### config.mk
export PLATFORM = ihp-sg13g2
export DESIGN_NAME = can_frame_seq
export DESIGN_NICKNAME = d
export VERILOG_FILES = /design/src/rtl/can_frame_seq.sv
export SDC_FILE = /design/constraint.sdc
export NUM_CORES = 1
export LEC_CHECK = 0
export CAP_MARGIN = 10
export CORE_MARGIN = 30
export CORE_UTILIZATION = 27
export DETAILED_ROUTE_END_ITERATION = 8
export DONT_BUFFER_PORTS = 1
export HOLD_SLACK_MARGIN = 0.02
export SYNTH_ARGS = -nofsm -noshare
export SYNTH_HDL_FRONTEND = slang
export SYNTH_SLANG_ARGS = --single-unit
### constraint.sdc
create_clock -name clkin -period 1.7 [get_ports clkin]
set_input_delay 0.085 -clock clkin [delete_from_list [all_inputs] [get_ports clkin]]
set_output_delay 0.085 -clock clkin [all_outputs]
set_load 0.02 [all_outputs]
### src/rtl/can_frame_seq.sv
// Receive-side CAN 2.0 frame sequencer: tracks SOF..IFS, gates the unstuffer, captures fields, checks CRC-15.
// Define CAN_EXT_ID_EN to accept 29-bit extended frames; otherwise IDE=1 is a form error.
module can_frame_seq #(
    parameter int BUSINT_BITS = 11
) (
    input  logic        clkin,
    input  logic        rstn,
    input  logic        bitin,
    input  logic        bitvld,
    input  logic        stuff_err,
    output logic        unstuff_en,
    output logic [3:0]  state,
    output logic [28:0] id,
    output logic        ide,
    output logic        rtr,
    output logic [3:0]  dlc,
    output logic [7:0]  data_byte,
    output logic        byte_vld,
    output logic        ack_drv,
    output logic        frame_ok,
    output logic        form_err,
    output logic        crc_err,
    output logic        stf_err
);

    typedef enum logic [3:0] {
        S_WAIT, S_IDLE, S_ID, S_RTR, S_IDE, S_IDB, S_R0, S_DLC,
        S_DATA, S_CRC, S_CRCDEL, S_ACK, S_ACKDEL, S_EOF, S_IFS
    } state_t;

    localparam logic [5:0] BUSINT_LAST = 6'(BUSINT_BITS - 1);

    state_t      state_q, state_d;
    logic [5:0]  cnt_q, cnt_d;
    logic [14:0] crc_q, crc_d;
    logic [14:0] crc_rx_q, crc_rx_d;
    logic [28:0] id_q, id_d;
    logic        ide_q, ide_d;
    logic        rtr_q, rtr_d;
    logic [3:0]  dlc_q, dlc_d;
    logic [6:0]  data_sr_q, data_sr_d;
    logic [7:0]  data_byte_q, data_byte_d;
    logic        byte_vld_q, byte_vld_d;
    logic        crc_ok_q, crc_ok_d;
    logic        frame_ok_q, frame_ok_d;
    logic        form_err_q, form_err_d;
    logic        crc_err_q, crc_err_d;
    logic        stf_err_q, stf_err_d;

    logic        crc_nxt;
    logic [14:0] crc_upd;
    logic [14:0] crc_rx_nxt;
    logic [3:0]  dlc_nxt;
    logic [2:0]  last_byte;
    logic [28:0] id_shift;

    assign crc_nxt    = bitin ^ crc_q[14];
    assign crc_upd    = {crc_q[13:0], 1'b0} ^ (crc_nxt ? 15'h4599 : 15'h0000);
    assign crc_rx_nxt = {crc_rx_q[13:0], bitin};
    assign dlc_nxt    = {dlc_q[2:0], bitin};
    // DLC 9..15 still carries 8 bytes
    assign last_byte  = dlc_q[3] ? 3'd7 : (dlc_q[2:0] - 3'd1);
`ifdef CAN_EXT_ID_EN
    assign id_shift   = {id_q[27:0], bitin};
`else
    assign id_shift   = {18'd0, id_q[9:0], bitin};
`endif

    always_comb begin
        state_d     = state_q;
        cnt_d       = cnt_q;
        crc_d       = crc_q;
        crc_rx_d    = crc_rx_q;
        id_d        = id_q;
        ide_d       = ide_q;
        rtr_d       = rtr_q;
        dlc_d       = dlc_q;
        data_sr_d   = data_sr_q;
        data_byte_d = data_byte_q;
        crc_ok_d    = crc_ok_q;
        byte_vld_d  = 1'b0;
        frame_ok_d  = 1'b0;
        form_err_d  = 1'b0;
        crc_err_d   = 1'b0;
        stf_err_d   = 1'b0;

        if (stuff_err && unstuff_en) begin
            state_d   = S_WAIT;
            stf_err_d = 1'b1;
        end else if (bitvld) begin
            cnt_d = cnt_q + 6'd1;
            if (state_q >= S_ID && state_q <= S_DATA) begin
                crc_d = crc_upd;
            end
            case (state_q)
                S_WAIT: begin
                    if (!bitin)                    cnt_d   = '0;
                    else if (cnt_q == BUSINT_LAST) state_d = S_IDLE;
                end
                S_IDLE: begin
                    cnt_d = '0;
                    if (!bitin) begin
                        state_d  = S_ID;
                        crc_d    = '0;
                        crc_rx_d = '0;
                        id_d     = '0;
                        ide_d    = 1'b0;
                        rtr_d    = 1'b0;
                        dlc_d    = '0;
                        crc_ok_d = 1'b0;
                    end
                end
                S_ID: begin
                    id_d = id_shift;
                    if (cnt_q == 6'd10) state_d = S_RTR;
                end
                S_RTR: begin
                    // first pass is RTR (standard) or SRR; second pass, after ID-B, is the real RTR
                    rtr_d   = bitin;
                    state_d = ide_q ? S_R0 : S_IDE;
                end
                S_IDE: begin
                    if (bitin) begin
`ifdef CAN_EXT_ID_EN
                        ide_d   = 1'b1;
                        state_d = S_IDB;
`else
                        form_err_d = 1'b1;
                        state_d    = S_WAIT;
`endif
                    end else begin
                        state_d = S_R0;
                    end
                end
                S_IDB: begin
                    id_d = id_shift;
                    if (cnt_q == 6'd17) state_d = S_RTR;
                end
                S_R0: begin
                    if (!ide_q || cnt_q == 6'd1) state_d = S_DLC;
                end
                S_DLC: begin
                    dlc_d = dlc_nxt;
                    if (cnt_q == 6'd3) state_d = (rtr_q || dlc_nxt == 4'd0) ? S_CRC : S_DATA;
                end
                S_DATA: begin
                    data_sr_d = {data_sr_q[5:0], bitin};
                    if (cnt_q[2:0] == 3'd7) begin
                        data_byte_d = {data_sr_q, bitin};
                        byte_vld_d  = 1'b1;
                    end
                    if (cnt_q == {last_byte, 3'b111}) state_d = S_CRC;
                end
                S_CRC: begin
                    crc_rx_d = crc_rx_nxt;
                    if (cnt_q == 6'd14) begin
                        crc_ok_d  = (crc_rx_nxt == crc_q);
                        crc_err_d = (crc_rx_nxt != crc_q);
                        state_d   = S_CRCDEL;
                    end
                end
                S_CRCDEL, S_ACKDEL: begin
                    if (!bitin) begin
                        form_err_d = 1'b1;
                        state_d    = S_WAIT;
                    end else begin
                        state_d = (state_q == S_CRCDEL) ? S_ACK : S_EOF;
                    end
                end
                S_ACK: state_d = S_ACKDEL;
                S_EOF: begin
                    if (!bitin) begin
                        form_err_d = 1'b1;
                        state_d    = S_WAIT;
                    end else if (cnt_q == 6'd6) begin
                        frame_ok_d = crc_ok_q;
                        state_d    = S_IFS;
                    end
                end
                S_IFS: begin
                    if (!bitin)              state_d = S_WAIT;
                    else if (cnt_q == 6'd2)  state_d = S_IDLE;
                end
                default: state_d = S_WAIT;
            endcase
        end

        if (state_d != state_q) cnt_d = '0;
    end

    always_ff @(posedge clkin or negedge rstn) begin
        if (!rstn) begin
            state_q     <= S_WAIT;
            cnt_q       <= '0;
            crc_q       <= '0;
            crc_rx_q    <= '0;
            id_q        <= '0;
            ide_q       <= 1'b0;
            rtr_q       <= 1'b0;
            dlc_q       <= '0;
            data_sr_q   <= '0;
            data_byte_q <= '0;
            byte_vld_q  <= 1'b0;
            crc_ok_q    <= 1'b0;
            frame_ok_q  <= 1'b0;
            form_err_q  <= 1'b0;
            crc_err_q   <= 1'b0;
            stf_err_q   <= 1'b0;
        end else begin
            state_q     <= state_d;
            cnt_q       <= cnt_d;
            crc_q       <= crc_d;
            crc_rx_q    <= crc_rx_d;
            id_q        <= id_d;
            ide_q       <= ide_d;
            rtr_q       <= rtr_d;
            dlc_q       <= dlc_d;
            data_sr_q   <= data_sr_d;
            data_byte_q <= data_byte_d;
            byte_vld_q  <= byte_vld_d;
            crc_ok_q    <= crc_ok_d;
            frame_ok_q  <= frame_ok_d;
            form_err_q  <= form_err_d;
            crc_err_q   <= crc_err_d;
            stf_err_q   <= stf_err_d;
        end
    end

    assign unstuff_en = (state_q >= S_ID) && (state_q <= S_CRC);
    assign ack_drv    = (state_q == S_ACK) && crc_ok_q;
    assign state      = state_q;
    assign id         = id_q;
    assign ide        = ide_q;
    assign rtr        = rtr_q;
    assign dlc        = dlc_q;
    assign data_byte  = data_byte_q;
    assign byte_vld   = byte_vld_q;
    assign frame_ok   = frame_ok_q;
    assign form_err   = form_err_q;
    assign crc_err    = crc_err_q;
    assign stf_err    = stf_err_q;

endmodule

Yosys cells after proc, flatten, opt, wreduce, memory -nomap -nowiden
Cells that the tools add are included.
{"block": "op_classes", "n_mux": 58, "n_reduce_logical": 24, "order_cmp": 3, "n_mul": 0, "shifts": 0, "n_div": 0, "n_bitwise": 3, "eq_ne": 28, "add_sub_neg": 2}
{"operator": "$mux W4", "count": 16}
{"operator": "$mux W15", "count": 4}
{"operator": "$pmux W29 S2", "count": 1}
{"operator": "$pmux W4 S14", "count": 1}
{"operator": "$mux W29", "count": 1}
{"operator": "$eq A4 B4 Y1 const B", "count": 7}
{"operator": "$pmux W14 S2", "count": 1}
{"operator": "$mux W6", "count": 4}
{"operator": "$mux W1", "count": 21}
{"operator": "$reduce_and A4 Y1", "count": 5}
{"operator": "$eq A4 B3 Y1 const B", "count": 4}
{"operator": "$eq A15 B15 Y1", "count": 1}
{"operator": "$ne A15 B15 Y1", "count": 1}
{"operator": "$xor A15 B15 Y15", "count": 1}
{"operator": "$mux W14", "count": 1}
{"operator": "$eq A6 B2 Y1 const B", "count": 2}
{"operator": "$eq A6 B4 Y1 const B", "count": 2}
{"operator": "$pmux W6 S2", "count": 1}
{"operator": "$reduce_bool A2 Y1", "count": 5}
{"operator": "$mux W3", "count": 3}
{"operator": "$eq A4 B2 Y1 const B", "count": 2}
{"operator": "$le A4 B4 Y1 const B", "count": 2}
{"operator": "$logic_not A4 Y1", "count": 2}
{"operator": "$pmux W4 S2", "count": 1}
{"operator": "other kinds (21)", "count": 29}
{"block": "word_totals", "out_inout_bits": 54, "elab_cells": 133, "memories": 0, "input_bits": 5, "ram_bits": 0, "mem_bits_ro": 0, "ff_bits": 94, "latch_bits": 0}

Longest topological paths before layout
{"block": "logic_depth", "ltp_word": 10, "mapped_depth": 11, "ltp_nobuf": 6}

Least setup slack after synthesis
OpenSTA, ideal clock, no wires.
{"block": "synth_path", "path_kind": "flip-flop to flip-flop", "start": "register state_q[3], in the netlist state[3]", "end": "register data_byte_q[0], in the netlist data_byte[0]", "period_less_slack_ns": 1.406, "required_time_ns": 1.581, "setup_time_ns": 0.119, "path_buffers": 5, "setup_slack_ns": 0.294, "stages_incl_launch_ff": 12, "arrival_time_ns": 1.287, "path_cell_list": "dfrbpq_1 buf_4 or3_1 nand3_1 buf_2 and2_1 buf_2 nand3_1 buf_4 or2_1 buf_4 mux2_1"}
{"block": "synth_between", "elab_chain_cells": 5, "word_cells_on_any_way": 7, "cone_classes": "2 x order compare; 1 x eq/ne; 1 x bitwise; 3 x reduce/logical"}
{"element": "start, declared", "line": "33", "text": "state_t state_q, state_d;"}
{"element": "start signal, assigned", "line": "210", "text": "state_q <= state_d;"}
{"element": "$ge A4 B2 Y1 / $le A4 B4 Y1 (equally long branches)", "line": "229", "text": "assign unstuff_en = (state_q >= S_ID) && (state_q <= S_CRC);"}
{"element": "$logic_and A1 B1 Y1", "line": "229"}
{"element": "$logic_and A1 B1 Y1", "line": "87", "text": "if (stuff_err && unstuff_en) begin"}
{"element": "$not A1 Y1 (no source line)"}
{"element": "$reduce_and A4 Y1 (no source line) (*)"}
{"element": "end signal, assigned", "line": "219", "text": "data_byte_q <= data_byte_d;"}
{"element": "end, declared", "line": "42", "text": "logic [7:0] data_byte_q, data_byte_d;"}
Every way passes the cells marked *; elsewhere a longest branch is shown, timed or not.
A chain may end at the register's enable or synchronous reset.

Worst setup path in the final report
{"block": "layout_path", "start": "register cnt_q[1]", "end": "register cnt_q[2]"}
{"block": "layout_between", "elab_chain_cells": 9, "word_cells_on_any_way": 31, "cone_classes": "1 x add/sub; 9 x eq/ne; 19 x mux; 2 x reduce/logical"}
{"element": "start, declared", "line": "34", "text": "logic [5:0] cnt_q, cnt_d;"}
{"element": "start signal, assigned", "line": "211", "text": "cnt_q <= cnt_d;"}
{"element": "$eq A6 B2 Y1 (tied with other cells)", "line": "182", "text": "else if (cnt_q == 6'd2) state_d = S_IDLE;"}
{"element": "$mux W4, on equally long branches", "line": "182, 175, 98"}
{"element": "$mux W4, on equally long branches", "line": "181, 172, 97"}
{"element": "$pmux W4 S14", "line": "95", "text": "case (state_q)"}
{"element": "$mux W4", "line": "90", "text": "end else if (bitvld) begin"}
{"element": "$mux W4", "line": "87"}
{"element": "$ne A4 B4 Y1", "line": "188", "text": "if (state_d != state_q) cnt_d = '0;"}
{"element": "$ne A2 B1 Y1 (no source line) / $reduce_bool A2 Y1 (equally long branches)"}
{"element": "$reduce_and A2 Y1 (no source line)"}
Parallel ways exist; a longest one is shown, timed or not. The select of a mux whose other input is x is not followed.

==> results.json <==
{
  "synthToLayoutAreaGrowth_pct": 12.2,
  "design_area_mm2": 0.00884,
  "dr_total_vias": 3427,
  "clkTransAtPathRegs_ns": 0.03,
  "ys.flop_type": "dfrbpq_1",
  "fanout_violations": 4,
  "crit_chain": "nand2b_1 > or4_1 > a221oi_1 > a21oi_1 > o21ai_1 > and4_1",
  "first_pass_iters": 4,
  "fp.dieW_um": 231,
  "crit_family": "compound AO/OA/AOI/OAI gates",
  "wl_metal2_um": 7790,
  "avgRoutedWirePerCell_um": 29.5,
  "tap_cells": 0,
  "ir_worst_vdd_uv": 8330,
  "crit_required_ns": 1.87,
  "max_stage_delay_ns": 0.29,
  "hold_viol_final": 0,
  "start_util_pct": 27.2,
  "ant_nets": 0,
  "fmax_mhz": 615,
  "maxSlewViolCount": 0,
  "io_pins": 59,
  "root_buffer": "buf_8",
  "htree_levels": 4,
  "port_buffers": 0,
  "fp-row-count": 45,
  "seq_area_frac_synth_pct": 47.3,
  "place_hpwl_um": 11600,
  "clock_path_buffers": 2,
  "min_period_ns": 1.63,
  "via_per_inst": 6.38,
  "crit_slowest_cell": "a221oi_1",
  "post-route-period-util_pct": 95.7,
  "maxCapViolations": 0,
  "fillers": 1898,
  "layout.cells.most_common": "dfrbpq_1",
  "clkSinkCount": 76,
  "cp_max_fo": 8,
  "grt-ovfl-total": 0,
  "grt_pass1_vias": 3470,
  "die_height_um": 231,
  "rsz0062_at_grt": "yes",
  "start_kind": "flip-flop",
  "drt_wl_total_um": 15800,
  "cp.arrival_ns": 1.80,
  "ys_ff_latch": 76,
  "power.total_mw": 7.21,
  "ys_warn_count": 1,
  "max_slew_margin_pct": 76.1,
  "antennaDiodeCount": 0,
  "drive_above_1_share_pct": 5.21,
  "syn_avg_cell_area_um2": 16.0,
  "end_kind": "flip-flop",
  "grt_pass1_wl_um": 23600,
  "cts_tree": "built",
  "dr_wl_metal4_um": 376,
  "worst_pin_slew_ns": 0.600,
  "crit_type": "reg2reg",
  "setup_violations": 0,
  "core_mm2": 0.0290,
  "hold_class": "in2async",
  "clk_latency_ns": 0.29,
  "grt_start_max_net_pins": 77,
  "antenna_found_initial": 0,
  "netlist_area_mm2": 0.00787,
  "r2r_slack_ns": 0.07,
  "cts_made_buffers": 17,
  "drtIter0Drc": 145,
  "gp_congestion": 0.514,
  "grt_util_all_layers_pct": 3.82,
  "status": "complete, but fails checks",
  "dpl-instance-area_mm2": 0.00787,
  "finalClockSkew_ns": 0.00516,
  "yosysUniqueCellTypes": 30,
  "failed_checks": "fanout limit",
  "p_per_area_mw_per_mm2": 816,
  "p_leak_nw": 1310,
  "nNetsFinal": 540,
  "final_cell_mix": "76 x dfrbpq_1, 49 x buf_1, 42 x nand2_1, 41 x o21ai_1, 32 x inv_1",
  "routed-wl-metal3_um": 7670,
  "syn_inst": 492,
  "dieArea_mm2": 0.0532,
  "crit_buf_inv": 0,
  "setup-tns-final_ns": 0,
  "drc": 0
}
-- layout make-up --
cell class              count  area (um2)  share of cell area (%)
clock buffers              17         749                    8.48
repair buffers             67         613                    6.94
inverters                  28         152                    1.72
clock inverters             4        21.8                   0.246
tie cells                  19         138                    1.56
flip-flops and latches     76        3720                    42.1
multi-input cells         326        3440                    38.9
-- metrics by stage --
stage	hold WS (ns)	setup slack (ns)	util (%)	std cells
2_1_floorplan	0.165	0.294	-	510
3_3_place_gp	0.186	0.0784	27.2	506
3_5_place_dp	0.180	0.0389	27.2	506
4_1_cts	-0.0276	0.0265	30.0	530
5_1_grt	0.0398	-0.00350	30.5	537
6_report	0.00805	0.0735	30.5	537
-- Yosys cell counts, types with 5 or more instances --
cell | count | share of area [%]
inv_1 | 28 | 1.9
nand4_1 | 9 | 1.2
buf_2 | 12 | 1.4
dfrbpq_1 | 76 | 47
nor3_1 | 8 | 0.92
nor4_1 | 9 | 1.2
buf_4 | 8 | 1.5
a21o_1 | 5 | 0.81
and4_1 | 10 | 1.8
xnor2_1 | 18 | 3.3
a21oi_1 | 15 | 1.7
and3_1 | 6 | 0.97
nor2_1 | 21 | 1.9
mux2_1 | 24 | 5.5
a22oi_1 | 22 | 3.0
buf_1 | 39 | 3.6
or2_1 | 7 | 0.81
o21ai_1 | 41 | 4.7
nor2b_1 | 10 | 1.2
xor2_1 | 7 | 1.3
a221oi_1 | 7 | 1.3
and2_1 | 26 | 3.0
nand2b_1 | 15 | 1.7
nand3_1 | 16 | 1.8
nand2_1 | 42 | 3.9
-- metal layers --
metal	track usage, %	part of all wire (%)
Metal4	0	2.4
Metal3	6.76	48
Metal5	0	0
Metal2	8.69	49
-- registers in the layout (all words and copies together) (netlist names) --
signal	count
rtr	1
frame_ok	1
cnt_q	6
crc_rx_q	14
crc_q	15
crc_err	1
stf_err	1
state	4
crc_ok_q	1
id	11
dlc	4
byte_vld	1
data_sr_q	7
data_byte	8
form_err	1
-- cells by family (layout without fill, tap and decap cells) --
| group | after synthesis | after routing | share of synthesized area [%] |
|---|---|---|---|
| compound gates | 90 | 90 | 11.6 |
| xor+xnor | 25 | 25 | 4.61 |
| buf+inv | 89 | 116 | 8.99 |
| flops | 76 | 76 | 47.3 |
| mux | 24 | 24 | 5.53 |
| other cells | 1 | 19 | 0.0922 |
| simple gates | 187 | 187 | 21.9 |
-- what timing repair did --
item / CTS / global route
gates resized for setup: 0 / 2
endpoints found under the hold margin: 74 / 4
setup endpoints to repair: 0 / 9
hold buffers: 3 / 6
setup buffers: 0 / 1
-- worst paths after layout --
path | cells past startpoint | from | end
min reg2reg | 2 | data_sr_q[0] | data_sr_q[0]
max | 6 | cnt_q[1] | cnt_q[2]
min in group clkin | 2 | bitvld | state[0]
max in group asynchronous | 1 | rstn | id[6]
max reg2reg | 6 | cnt_q[1] | cnt_q[2]
min | 1 | rstn | crc_q[3]
-- report_power, final --
| part | internal, mW | switching [mW] |
|---|---|---|
| Combinational | 0.825 | 1.06 |
| Sequential | 3.00 | 0.311 |
| Clock | 1.41 | 0.601 |
| Total | 5.23 | 1.97 |
(Power assumes the default switching activity.)
